$ cat src/rtl/core_seq.sv
// rtl/core_seq.sv - multi-cycle fetch/exec/mem/writeback sequencer with retire counter and sticky trap
module core_seq #(
    parameter int              XLEN     = 32,
    parameter logic [XLEN-1:0] RESET_PC = '0,
    parameter int              CNT_W    = 32
) (
    input  logic             clock,
    input  logic             reset_,
    output logic             imem_req,
    output logic [XLEN-1:0]  imem_addr,
    input  logic             imem_ready,
    input  logic [31:0]      imem_rdata,
    output logic             dmem_req,
    output logic             dmem_we,
    output logic [XLEN-1:0]  dmem_addr,
    output logic [XLEN-1:0]  dmem_wdata,
    input  logic             dmem_ready,
    input  logic [XLEN-1:0]  dmem_rdata,
    input  logic             is_load,
    input  logic             is_store,
    input  logic             is_jump,
    input  logic             take_target,
    input  logic             regwrite_req,
    input  logic [XLEN-1:0]  alu_out,
    input  logic [XLEN-1:0]  store_data,
    input  logic [XLEN-1:0]  pc_target,
    output logic [31:0]      instr,
    output logic [XLEN-1:0]  pc,
    output logic             reg_we,
    output logic [XLEN-1:0]  wb_data,
    output logic             retire,
    output logic [CNT_W-1:0] instret,
    output logic             trap,
    output logic [2:0]       state
);

    typedef enum logic [2:0] {
        S_IDLE  = 3'd0,
        S_FETCH = 3'd1,
        S_EXEC  = 3'd2,
        S_MEM   = 3'd3,
        S_WB    = 3'd4,
        S_TRAP  = 3'd5
    } state_e;

    localparam logic [31:0] NOP = 32'h0000_0013;

    state_e            state_q;
    logic [XLEN-1:0]   pc_q;
    logic [31:0]       instr_q;
    logic [CNT_W-1:0]  instret_q;
    logic              trap_q;
    logic              imem_req_q;
    logic              dmem_req_q;
    logic              dmem_we_q;
    logic              reg_we_q;
    logic              retire_q;
    logic [XLEN-1:0]   wb_data_q;

    // Decode/datapath snapshot taken in EXEC; nothing after EXEC looks at the live inputs.
    logic [XLEN-1:0]   alu_q;
    logic [XLEN-1:0]   store_q;
    logic [XLEN-1:0]   target_q;
    logic              take_q;
    logic              jump_q;
    logic              rw_q;
    logic              load_q;

    logic [XLEN-1:0]   pc_plus4;
    assign pc_plus4 = pc_q + XLEN'(4);

    always_ff @(posedge clock) begin
        if (reset_) begin
            state_q    <= S_IDLE;
            pc_q       <= RESET_PC;
            instr_q    <= NOP;
            instret_q  <= '0;
            trap_q     <= 1'b0;
            imem_req_q <= 1'b0;
            dmem_req_q <= 1'b0;
            dmem_we_q  <= 1'b0;
            reg_we_q   <= 1'b0;
            retire_q   <= 1'b0;
            wb_data_q  <= '0;
            alu_q      <= '0;
            store_q    <= '0;
            target_q   <= '0;
            take_q     <= 1'b0;
            jump_q     <= 1'b0;
            rw_q       <= 1'b0;
            load_q     <= 1'b0;
        end else begin
            reg_we_q <= 1'b0;
            retire_q <= 1'b0;
            case (state_q)
                S_IDLE: begin
                    state_q    <= S_FETCH;
                    imem_req_q <= 1'b1;
                end
                S_FETCH: begin
                    if (imem_ready) begin
                        instr_q    <= imem_rdata;
                        imem_req_q <= 1'b0;
                        state_q    <= S_EXEC;
                    end
                end
                S_EXEC: begin
                    alu_q    <= alu_out;
                    store_q  <= store_data;
                    target_q <= pc_target;
                    take_q   <= take_target;
                    jump_q   <= is_jump;
                    rw_q     <= regwrite_req;
                    load_q   <= is_load;
                    if (instr_q[1:0] != 2'b11) begin
                        state_q <= S_TRAP;
                        trap_q  <= 1'b1;
                    end else if (take_target && (pc_target[1:0] != 2'b00)) begin
                        state_q <= S_TRAP;
                        trap_q  <= 1'b1;
                    end else if (is_load || is_store) begin
                        state_q    <= S_MEM;
                        dmem_req_q <= 1'b1;
                        dmem_we_q  <= is_store;
                    end else begin
                        state_q   <= S_WB;
                        reg_we_q  <= regwrite_req;
                        retire_q  <= 1'b1;
                        wb_data_q <= is_jump ? pc_plus4 : alu_out;
                    end
                end
                S_MEM: begin
                    if (dmem_ready) begin
                        dmem_req_q <= 1'b0;
                        dmem_we_q  <= 1'b0;
                        state_q    <= S_WB;
                        reg_we_q   <= rw_q;
                        retire_q   <= 1'b1;
                        wb_data_q  <= jump_q ? pc_plus4 : (load_q ? dmem_rdata : alu_q);
                    end
                end
                S_WB: begin
                    pc_q       <= take_q ? target_q : pc_plus4;
                    instret_q  <= instret_q + CNT_W'(1);
                    state_q    <= S_FETCH;
                    imem_req_q <= 1'b1;
                end
                S_TRAP: begin
                    state_q <= S_TRAP;
                end
                default: begin
                    state_q    <= S_TRAP;
                    trap_q     <= 1'b1;
                    imem_req_q <= 1'b0;
                    dmem_req_q <= 1'b0;
                    dmem_we_q  <= 1'b0;
                end
            endcase
        end
    end

    assign imem_req   = imem_req_q;
    assign imem_addr  = pc_q;
    assign dmem_req   = dmem_req_q;
    assign dmem_we    = dmem_we_q;
    assign dmem_addr  = alu_q;
    assign dmem_wdata = store_q;
    assign instr      = instr_q;
    assign pc         = pc_q;
    assign reg_we     = reg_we_q;
    assign wb_data    = wb_data_q;
    assign retire     = retire_q;
    assign instret    = instret_q;
    assign trap       = trap_q;
    assign state      = state_q;

endmodule
$ cat config.mk
export PLATFORM = asap7
export DESIGN_NAME = core_seq
export DESIGN_NICKNAME = d
export VERILOG_FILES = /design/src/rtl/core_seq.sv
export SDC_FILE = /design/constraint.sdc
export NUM_CORES = 1
export LEC_CHECK = 0
export ABC_AREA = 1
export BUFFER_PORTS_ARGS = -buffer_cell BUFx2_ASAP7_75t_R
export CELL_PAD_IN_SITES_DETAIL_PLACEMENT = 0
export CELL_PAD_IN_SITES_GLOBAL_PLACEMENT = 1
export CORE_MARGIN = 2
export CORE_UTILIZATION = 37
export CORNER = TC
export CTS_CLUSTER_DIAMETER = 30
export CTS_CLUSTER_SIZE = 10
export DETAILED_ROUTE_END_ITERATION = 7
export GPL_TIMING_DRIVEN = 0
export PLACE_DENSITY_LB_ADDON = 0.15
export SKIP_LAST_GASP = 1
export SLEW_MARGIN = 30
export SYNTH_ARGS = -nofsm -noshare
export SYNTH_HDL_FRONTEND = slang
export SYNTH_SLANG_ARGS = --single-unit
$ cat constraint.sdc
# times in ps, capacitances in fF
create_clock -name clock -period 280 [get_ports clock]
set_input_delay 14 -clock clock [delete_from_list [all_inputs] [get_ports clock]]
set_output_delay 14 -clock clock [all_outputs]
set_load 1 [all_outputs]
[After elaboration in Yosys (flattened, before gate mapping)]
Index checks and enable logic that the tools add are counted.
Operators by class
  add/subtract/negate cells: 2
  eq/ne operators: 13
  muxes and demuxes: 39
  bitwise operators: 3
  reduce and logical (&&, ||, !) cells: 15
Operators with widths (count)
  $mux 32: 8
  $pmux 32 s2: 1
  $add 32x1->32 const B: 1
  $add 32x3->32 const B: 1
  $mux 1: 18
  $mux 3: 5
  $ne 2x2->1 const B: 7
  $pmux 3 s4: 1
  $reduce_and 5->1: 2
  $pmux 1 s3: 3
  $reduce_and 2->1: 4
  $eq 3x2->1 const B: 2
  $eq 3x3->1 const B: 2
  $pmux 1 s2: 3
  $reduce_or 5->1: 1
  $reduce_bool 2->1: 2
  $reduce_or 4->1: 1
  $eq 3x1->1 const B: 1
  $logic_not 3->1: 1
  $ne 3x3->1 const B: 1
  $not 1->1: 3
  $reduce_or 3->1: 1
  $reduce_or 2->1: 1
  $logic_and 1x1->1: 1
  $logic_or 1x1->1: 1
Word-level totals
  register bits after elaboration: 237
  output and inout port bits: 233

[Longest topological paths before layout]
Gate-level depths: netlist of run 1.
  depth after elaboration: 6
  mapped depth: 11

[Worst setup path after synthesis of run 1]
No wires, ideal clock.
  kind: reg2reg
  from: reg pc_q[2] (netlist: imem_addr[2])
  to: reg wb_data_q[25] (netlist: wb_data[25])
  library setup time: 20.6 ps
  arrival time: 264.4 ps
  required time: 259.4 ps
  slack: -5.0 ps
  stages on the path, launching flop included: 10
  buffers on the path: 0
  period minus slack after synthesis: 285.0 ps
  cells stage by stage: DFFHQNx1 -> NOR2x2 -> NAND2x2 -> NOR2x1 -> NAND2x2 -> OR2x2 -> NAND2x1 -> OAI21x1 -> NAND2x1 -> AOI21x1
Between the ends
  cells in the longest elaborated chain, start to end: 6
  elaborated cells on any way between the ends: 8
RTL lines
  from (decl): RTL line 49  | logic [XLEN-1:0] pc_q;
  from (signal assigned): RTL line 143  | pc_q <= take_q ? target_q : pc_plus4;
  $add 32x3->32 (*): RTL line 70  | assign pc_plus4 = pc_q + XLEN'(4);
  $mux 32: RTL line 129  | wb_data_q <= is_jump ? pc_plus4 : alu_out;
  $mux 32: RTL line 121  | end else if (is_load || is_store) begin
  $mux 32: RTL line 118  | end else if (take_target && (pc_target[1:0] != 2'b00)) begin
  $mux 32: RTL line 115  | if (instr_q[1:0] != 2'b11) begin
  $pmux 32 s2 (*): RTL line 95  | case (state_q)
  to (signal assigned): RTL line 129
  to (signal assigned): RTL line 139  | wb_data_q <= jump_q ? pc_plus4 : (load_q ? dmem_rdata : alu_q);
  to (decl): RTL line 58  | logic [XLEN-1:0] wb_data_q;
Every way passes the cells marked *; elsewhere a longest branch is shown, timed or not. The select of a mux whose other input is x is not followed.
A chain may end at the register's enable or synchronous reset.

[Worst setup path after layout of run 1]
  from: reg state_q[0] (netlist: state[0])
  to: reg wb_data_q[8] (netlist: wb_data[8])
Between the ends
  cells in the longest elaborated chain, start to end: 3
  elaborated cells on any way between the ends: 9
RTL lines
  from (decl): RTL line 48  | state_e state_q;
  from (signal assigned): RTL line 74  | state_q <= S_IDLE;
  from (signal assigned): RTL line 97  | state_q <= S_FETCH;
  from (signal assigned): RTL line 104  | state_q <= S_EXEC;
  $eq 3x2->1: RTL line 95
  $ne 2x2->1 (no source line) or $reduce_bool 2->1 (tied branches)
  $reduce_and 5->1 (no source line)
Parallel ways exist; a longest one is shown, timed or not.

==> impl_metrics.yaml, run 1 <==
status:
  status: "complete, but fails checks"
  violations: "negative setup slack"
cells_and_area:
  finalInstanceArea_um2: 289.3
  mostFrequentLayoutCells: "BUFx2, OA21x2, INVx1"
  drive_gt1_share_pct: 61.20
  multi_input_area_um2: 106.9
  layout_commonest_cell: "BUFx2"
  n_antenna_cell: 0
  ff_latch_area_um2: 69.20
  final_nets: 2894
  fillers: 2876
  syn_to_final_growth_pct: 47.57
yosys:
  async_reset_ff_share_pct: 0
  yosysSeqAreaShare_pct: 35.26
  synthFlopType: "DFFHQNx1"
  yosysUniqueCellTypes: 36
  syn_area_per_cell_um2: 0.1184
  synth_area_um2: 196.0
  yosys_warnings: 1
  synth_cells: 1656
  ys_seq_elements: 237
  postSynthNetCount: 1825
hold_path:
  holdPathEnd: "wb_data[10]"
  worst_hold_path_type: "in2reg"
  whs_path_depth: 6
  worstHoldStart: "dmem_rdata[10]"
routing:
  drt_iter0_markers: 233
  drc: 0
  wl_per_cell_um: 2.512
  viasPerCell: 6.687
  drt_wl_total_mm: 7.266
  ant_nets: 0
  via_count: 19340
  drt-pass1-iter-count: 4
power:
  p_sw_mw: 0.9380
  p_leak_nw: 302.0
  power_frac_seq_pct: 37.9
  pwr-share-clk_pct: 31.6
  ir_drop_uv: 3855
  p_int_mw: 2.369
  power_density_nw_per_um2: 11440
  p_comb_share_pct: 30.5
  swShare_pct: 28.36
clock_tree:
  ctsRootBufferMaster: "BUFx8"
  cts_sinks: 237
  cts_max_level: 1
  path_clk_slew_ps: 12
  cts_tree: "built"
  clock_latency_ps: 97
  cts_made_buffers: 27
  clockBufferDepth: 3
setup_path:
  path_depth: 10
  path_delay_family: "simple AND/OR/NAND/NOR gates"
  worst_ep_required_time_ps: 363
  slowest_delay_ps: 72
  crit_buf_inv: 5
  r2r_cells: 10
  critPathMostFrequentCell: "BUFx3"
  rrSetupSlack_ps: -2
  endpoint_kind: "flop"
  regToRegEndpoint: "wb_data[8]"
  startpoint_type: "flop"
  criticalPathCategory: "reg2reg"
  cp_max_fo: 6
  crit_chain: "INVx2, AND3x4, BUFx12f, NAND2x2, NAND3x2, INVx3, BUFx3, BUFx3, AND3x1, NOR2x1"
  cp.arrival_ps: 366
  crit_slowest_cell: "DFFHQNx2"
  rr_startpoint: "state[0]"
  startpoint: "state[0]"
placement:
  routabilityCongestion: 0.5883
  portBuffers: 400
  hpwlAfterDp_mm: 5.324
  dpl_cell_area_um2: 230.2
floorplan:
  die_h_um: 27.02
  io_pins: 402
  num_rows: 84
  die_w_um: 27.02
  dieArea_um2: 729.9
  core_area_um2: 520.5
  initial_core_util_pct: 37.66
sta:
  finClkSkew_ps: 9.763
  setup_slack_ps: -2.332
  slew_viol_final: 0
  maxSlewHeadroom_pct: 74.17
  fin_crit_sh_pct: 100.8
  hold_viol_final: 0
  fin_tns_setup_ps: -8.046
  min_period_ps: 282.3
  setup_viol: 6
  hold-worst-slack_ps: 2.770
  rsz0062_at_grt: "yes"
  worst_slew_pin_slew_ps: 82.67
  clock.fmax_mhz: 3542
global_route:
  grt_overflow: 0
  grt_max_degree: 13
  gr-usage-all-layers_pct: 11.17
  grt_pass1_vias: 17500
  grt_pass1_wl_mm: 10.20
flow_run:
  max_cap_viol_count: 0
==> area by class of cell <==
cell class	count	share of cell area [%]
multi-input combinational	1024	36.95
clock buffer	28	2.913
buffer	133	3.871
timing repair buffer	1039	26.58
tap	168	1.694
inverter	263	4.073
sequential	237	23.92
==> cell usage after synthesis, drive strengths merged (3+ instances only) <==
library cell	count	area share (%)
AND2	31	1.4
AND3	36	1.7
AND4	10	0.52
AO21	118	5.3
AO22	26	1.7
AOI21	79	4.7
AOI22	5	0.37
BUF	133	5.2
DFFHQN	237	35
INV	263	6.0
NAND2	101	4.8
NAND3	9	0.80
NOR2	156	7.1
NOR3	8	0.65
OA21	338	18
OA211	7	0.42
OAI21	65	3.9
OR3	3	0.13
XOR2	25	2.0
==> metal layers <==
layer | wire length (um) | track usage (%)
M4 | 734 | 4.266
M2 | 2718 | 23.83
M7 | 0 | 0
M3 | 3478 | 23.00
M5 | 336 | 3.115
M6 | 0 | 0
==> flip-flops by register name, summed over array words and instances, names as in the netlist, 3 cells and up <==
signal	cells
target_q	32
instret	32
dmem_addr	32
wb_data	32
state	3
instr	32
dmem_wdata	32
imem_addr	32
==> how the worst max path moves through the flow <==
stage                  end  slack, ps
6_report        wb_data[8]         -2
5_1_grt         instret[7]        -12
4_1_cts         wb_data[0]         -2
3_5_place_dp   wb_data[25]        -40
3_3_place_gp   wb_data[25]        -37
2_1_floorplan  wb_data[25]     0.0002
==> logic make-up (layout without fill, tap and decap cells) <==
group | Yosys count | count (layout) | share of synthesized area [%]
buffers and inverters | 396 | 1463 | 11.19
flip-flops | 237 | 237 | 35.26
AND/OR/NAND/NOR | 355 | 356 | 17.15
XOR/XNOR | 25 | 25 | 2.046
AO/OA/AOI/OAI | 643 | 643 | 34.35
==> worst register-to-register path, stage delays in order (launching register included) <==
cell and delay (ps):
DFFHQNx2 72, INVx2 17, AND3x4 32, BUFx12f 20, NAND2x2 12, NAND3x2 28, INVx3 21, BUFx3 23
BUFx3 18, AND3x1 18, NOR2x1 10
==> what timing repair did <==
action,CTS,global route
hold endpoints to repair,174,74
gates resized for setup,33,45
setup buffers,28,32
cloned,1,2
pin swaps,12,34
endpoints found under the setup margin,151,153
hold buffers,458,119
==> per-stage QoR <==
step                      setup WS (ps)  util (%)  cells  power [mW]
final                            -2.332     55.57   2892       3.308
after global routing             -11.58     55.57   2892       3.398
after CTS                        -1.914     52.99   2739       3.265
after detailed placement         -40.00     44.22   2224       2.107
after global placement           -37.21     44.22   2224       2.103
after floorplan               0.0002498         -   1656       1.860
==> power groups by stage <==
stage	Sequential (mW)	Combinational (mW)	Clock, mW
2_1_floorplan	1.27	0.588	0
3_3_place_gp	1.28	0.825	0
3_5_place_dp	1.28	0.828	0
4_1_cts	1.25	0.959	1.05
5_1_grt	1.26	1.05	1.09
6_report	1.25	1.01	1.05
(Power assumes the default switching activity.)
==> inputs of run 2 (changes only) <==
--- a/config.mk
+++ b/config.mk
@@ -10,7 +10,7 @@
 export CELL_PAD_IN_SITES_DETAIL_PLACEMENT = 0
 export CELL_PAD_IN_SITES_GLOBAL_PLACEMENT = 1
 export CORE_MARGIN = 2
-export CORE_UTILIZATION = 37
+export CORE_UTILIZATION = 41
 export CORNER = TC
 export CTS_CLUSTER_DIAMETER = 30
 export CTS_CLUSTER_SIZE = 10
==> constraint.sdc (replaced) <==
# times in ps, capacitances in fF
create_clock -name clock -period 270 [get_ports clock]
set_input_delay 13.5 -clock clock [delete_from_list [all_inputs] [get_ports clock]]
set_output_delay 13.5 -clock clock [all_outputs]
set_load 1 [all_outputs]
==> impl_metrics.yaml, run 2 (synthesis results as in run 1) <==
setup_path:
  cp_max_fo: 6
  crit_slowest_cell: "DFFHQNx1"
  endpoint_kind: "flop"
  worst_ep_required_time_ps: 346
  crit_chain: "NOR2x1, NAND2x1, NOR2x2, NAND2x2, XOR2x2, NOR2x1, OAI22x1, AOI21x1"
  slowest_delay_ps: 62
  regToRegEndpoint: "wb_data[17]"
  r2r_cells: 8
  rr_startpoint: "imem_addr[6]"
  startpoint_type: "flop"
  criticalPathCategory: "reg2reg"
  cp.arrival_ps: 357
  rrSetupSlack_ps: -10
  critPathMostFrequentCell: "NOR2x1"
  crit_buf_inv: 0
  path_delay_family: "simple AND/OR/NAND/NOR gates"
clock_tree:
  cts_tree: "built"
  cts_max_level: 1
  cts_made_buffers: 27
  cts_sinks: 237
  clockBufferDepth: 3
  clock_latency_ps: 96
  path_clk_slew_ps: 13
  ctsRootBufferMaster: "BUFx8"
floorplan:
  io_pins: 402
  die_h_um: 25.87
  dieArea_um2: 669.0
  die_w_um: 25.87
  initial_core_util_pct: 41.70
  num_rows: 80
  core_area_um2: 470.1
cells_and_area:
  drive_gt1_share_pct: 61.76
  mostFrequentLayoutCells: "BUFx2, OA21x2, INVx1"
  fin_cells: 2895
  fillers: 2515
  syn_to_final_growth_pct: 48.42
  final_nets: 2905
  finalInstanceArea_um2: 290.9
  layout_commonest_cell: "BUFx2"
  n_antenna_cell: 0
hold_path:
  worst_hold_path_type: "in2reg"
  worstHoldStart: "dmem_rdata[14]"
  holdPathEnd: "wb_data[14]"
  whs_path_depth: 6
status:
  status: "complete, but fails checks"
  violations: "negative setup slack"
power:
  total_power_mw: 3.441
  ir_drop_uv: 6775
  power_density_nw_per_um2: 11830
  p_leak_nw: 306.5
sta:
  clock.fmax_mhz: 3567
  hold_viol_final: 0
  finClkSkew_ps: 9.460
  maxSlewHeadroom_pct: 74.74
  setup_slack_ps: -10.34
  setup_viol: 31
  fin_crit_sh_pct: 103.8
  min_period_ps: 280.3
  hold-worst-slack_ps: 1.700
  slew_viol_final: 0
  worst_slew_pin_slew_ps: 80.82
  rsz0062_at_grt: "yes"
routing:
  via_count: 19540
  drt_wl_total_mm: 7.304
  drt-pass1-iter-count: 4
  drt_iter0_markers: 274
  viasPerCell: 6.750
  ant_nets: 0
  drc: 0
  wl_per_cell_um: 2.523
placement:
  portBuffers: 400
  routabilityCongestion: 0.5996
  hpwlAfterDp_mm: 5.202
  pre_cts_slack_ps: -44.77
  dp_cells: 2216
  dpl_cell_area_um2: 230.1
global_route:
  grt_pass1_wl_mm: 10.28
  grt_overflow: 0
  gr-usage-all-layers_pct: 12.16
  grt_max_degree: 13
  grt_pass1_vias: 17790
flow_run:
  max_cap_viol_count: 0
[run 2: layout make-up]
| type | instances | area (um^2) | area share, % |
|---|---|---|---|
| Clock buffer | 28 | 8.427 | 2.897 |
| Inverter | 263 | 11.81 | 4.059 |
| Buffer | 133 | 11.36 | 3.904 |
| Multi-Input combinational cell | 1024 | 107.4 | 36.91 |
| Tap cell | 160 | 4.666 | 1.604 |
| Timing Repair Buffer | 1050 | 78.09 | 26.84 |
| Sequential cell | 237 | 69.20 | 23.78 |
[run 2: worst reg2reg max path, delay by kind of cell (launching register included)]
family                    cells  stage delay [ps]
DFF                           1               62
and+or+nand+nor               5              127
AOI/OAI and AO/OA             2               29
xor gates and xnor gates      1               43
[run 2: repair_timing]
action | CTS | global route
hold buffers | 461 | 116
gates resized for setup | 55 | 44
gates cloned | 2 | 0
setup endpoints to repair | 168 | 190
setup buffers | 50 | 22
endpoints found under the hold margin | 174 | 75
pin swaps | 34 | 33
[run 2: power breakdown]
group / leakage [nW] / switching [mW] / total, mW / internal [mW]
Sequential: 52.7 / 0.0486 / 1.30 / 1.25
Clock: 13.3 / 0.430 / 1.09 / 0.657
Combinational: 240 / 0.501 / 1.05 / 0.553
Total: 306 / 0.979 / 3.44 / 2.46
[run 2: layer usage]
| metal | track usage (%) | part of all wire, % | vias up | wire length [um] |
|---|---|---|---|---|
| M7 | 0 | 0 | - | 0 |
| M6 | 0 | 0 | 0 | 0 |
| M5 | 3.463 | 4.8 | 0 | 350 |
| M4 | 4.830 | 11 | 304 | 809 |
| M3 | 25.00 | 48 | 1253 | 3481 |
| M2 | 25.92 | 36 | 10490 | 2663 |
| M1 | - | - | 7491 | - |
[run 2: worst max-delay path by stage]
stage	startpoint	end	slack, ps	cells past startpoint
floorplan	imem_addr[2]	wb_data[25]	-2	9
finish	imem_addr[6]	wb_data[17]	-10	8
CTS	state[1]	wb_data[2]	-7	10
global placement	imem_addr[2]	wb_data[25]	-45	9
global route	state[0]	wb_data[2]	-16	9
detailed placement	imem_addr[2]	wb_data[25]	-45	9
[run 2: metrics by stage]
stage,TNS (ps),util (%)
floorplan,-9.330,-
global placement,-4226,48.94
detailed placement,-4412,48.94
CTS,-77.54,59.30
global route,-694.5,61.89
finish,-104.4,61.89
==> inputs of run 3 (changes only) <==
--- a/config.mk
+++ b/config.mk
@@ -16,9 +16,11 @@
 export CTS_CLUSTER_SIZE = 10
 export DETAILED_ROUTE_END_ITERATION = 7
 export GPL_TIMING_DRIVEN = 0
+export HOLD_SLACK_MARGIN = 6.0
 export PLACE_DENSITY_LB_ADDON = 0.15
 export SKIP_LAST_GASP = 1
-export SLEW_MARGIN = 30
+export SLEW_MARGIN = 20
 export SYNTH_ARGS = -nofsm -noshare
 export SYNTH_HDL_FRONTEND = slang
 export SYNTH_SLANG_ARGS = --single-unit
+export TNS_END_PERCENT = 10
==> impl_metrics.yaml, run 3 (synthesis results as in run 1) <==
sta:
  slew_viol_final: 0
  min_period_ps: 279.8
  worst_slew_pin_slew_ps: 80.88
  hold-worst-slack_ps: 8.989
  finClkSkew_ps: 9.292
  hold_viol_final: 0
  setup_viol: 127
  clock.fmax_mhz: 3574
  rsz0062_at_grt: "yes"
  maxSlewHeadroom_pct: 74.72
  fin_tns_setup_ps: -480.6
  fin_crit_sh_pct: 103.6
  setup_slack_ps: -9.833
routing:
  m2Wirelength_mm: 2.662
  drc: 0
  ant_nets: 0
  drt-pass1-iter-count: 4
  wl_per_cell_um: 2.498
  wl_m4_um: 836
  drt_iter0_markers: 274
  highest_layer: "M6"
  viasPerCell: 6.740
  wl_m3_mm: 3.466
  drt_wl_total_mm: 7.283
  via_count: 19660
floorplan:
  core_area_um2: 470.1
  dieArea_um2: 669.0
  initial_core_util_pct: 41.70
  num_rows: 80
  io_pins: 402
  die_h_um: 25.87
  die_w_um: 25.87
clock_tree:
  cts_sinks: 237
  cts_max_level: 1
  path_clk_slew_ps: 12
  cts_made_buffers: 27
  clock_latency_ps: 95
  ctsRootBufferMaster: "BUFx8"
  clockBufferDepth: 3
  cts_tree: "built"
hold_path:
  worst_hold_path_type: "in2reg"
  worstHoldStart: "imem_rdata[4]"
  holdPathEnd: "instr[4]"
  whs_path_depth: 6
cells_and_area:
  fillers: 2503
  syn_to_final_growth_pct: 48.44
  layout_commonest_cell: "BUFx2"
  fin_cells: 2916
  n_antenna_cell: 0
  drive_gt1_share_pct: 61.61
  postLayoutCoreUtil_pct: 61.90
  final_nets: 2926
  multi_input_area_um2: 106.9
  ff_latch_area_um2: 69.18
  mostFrequentLayoutCells: "BUFx2, OA21x2, INVx1"
setup_path:
  startpoint_type: "flop"
  startpoint: "state[0]"
  rrSetupSlack_ps: -10
  cp_max_fo: 10
  endpoint_kind: "flop"
  r2r_cells: 6
  worst_ep_required_time_ps: 346
  criticalPathCategory: "reg2reg"
  regToRegEndpoint: "dmem_wdata[8]"
  cp.arrival_ps: 356
  rr_startpoint: "state[0]"
placement:
  dp_cells: 2216
  routabilityCongestion: 0.5873
  pre_cts_slack_ps: -40.50
  hpwlAfterDp_mm: 5.189
  portBuffers: 400
global_route:
  grt_pass1_vias: 17330
  grt_overflow: 0
  grt_pass1_wl_mm: 10.11
  grt_max_degree: 13
  gr-usage-all-layers_pct: 11.95
flow_run:
  max_cap_viol_count: 0
status:
  violations: "negative setup slack"
  status: "complete, but fails checks"
power:
  p_leak_nw: 302.4
  power_density_nw_per_um2: 11810
  ir_drop_uv: 7190
-- run 3: changes by cell type in the layout (fill, tap and decap cells not counted), moves of 2 or more --
cell     previous run  this run
BUFx3              95        60
INVx2              12         8
NAND2x2            24        21
AND3x1             30        32
BUFx2            1066      1127
BUFx6f             10         7
AND3x2              3         1
NAND2x1            78        81
INVx1             247       251
-- run 3: final cells by class --
cell class,count,area share [%]
timing repair buffer,1071,27.16
clock buffer,28,2.896
tap,160,1.604
multi-input combinational,1024,36.74
inverter,263,4.044
buffer,133,3.778
sequential,237,23.78
-- run 3: stage by stage --
step           power (mW)  instance area, um^2
6_report            3.436                291.0
3_3_place_gp        2.175                230.0
4_1_cts             3.374                276.1
5_1_grt             3.525                291.0
3_5_place_dp        2.179                230.0
2_1_floorplan       1.929                196.2
-- run 3: worst max path at each step --
| stage | end | depth (start not counted) |
|---|---|---|
| 3_3_place_gp | wb_data[25] | 9 |
| 6_report | dmem_wdata[8] | 6 |
| 5_1_grt | wb_data[22] | 8 |
| 4_1_cts | instret[23] | 8 |
| 2_1_floorplan | wb_data[0] | 8 |
| 3_5_place_dp | wb_data[25] | 9 |
-- run 3: timing repair --
action / in CTS / in global routing
gates resized for setup: 42 / 23
hold endpoints to repair: 174 / 105
hold buffers: 456 / 163
setup buffers: 30 / 21
pin swaps: 28 / 19
endpoints found under the setup margin: 194 / 207
gates cloned: 1 / 1
-- run 3: where the power goes --
group / switching [mW] / internal, mW / total, mW
Clock: 0.428 / 0.657 / 1.09
Combinational: 0.500 / 0.550 / 1.05
Sequential: 0.0497 / 1.25 / 1.30
-- run 3: metal layers --
metal  track usage [%]  vias up
M7                   0        -
M6                   0        0
M5               3.146        2
M4               4.756      287
M3               24.19     1362
M2               26.12    10470
M1                   -     7534
-- run 3: worst max-delay path, cell delays in order (launching register included) --
cell and delay (ps):
DFFHQNx1 66, BUFx3 30, AND3x4 33, INVx1 16
BUFx3 37, BUFx2 43, OA21x2 30
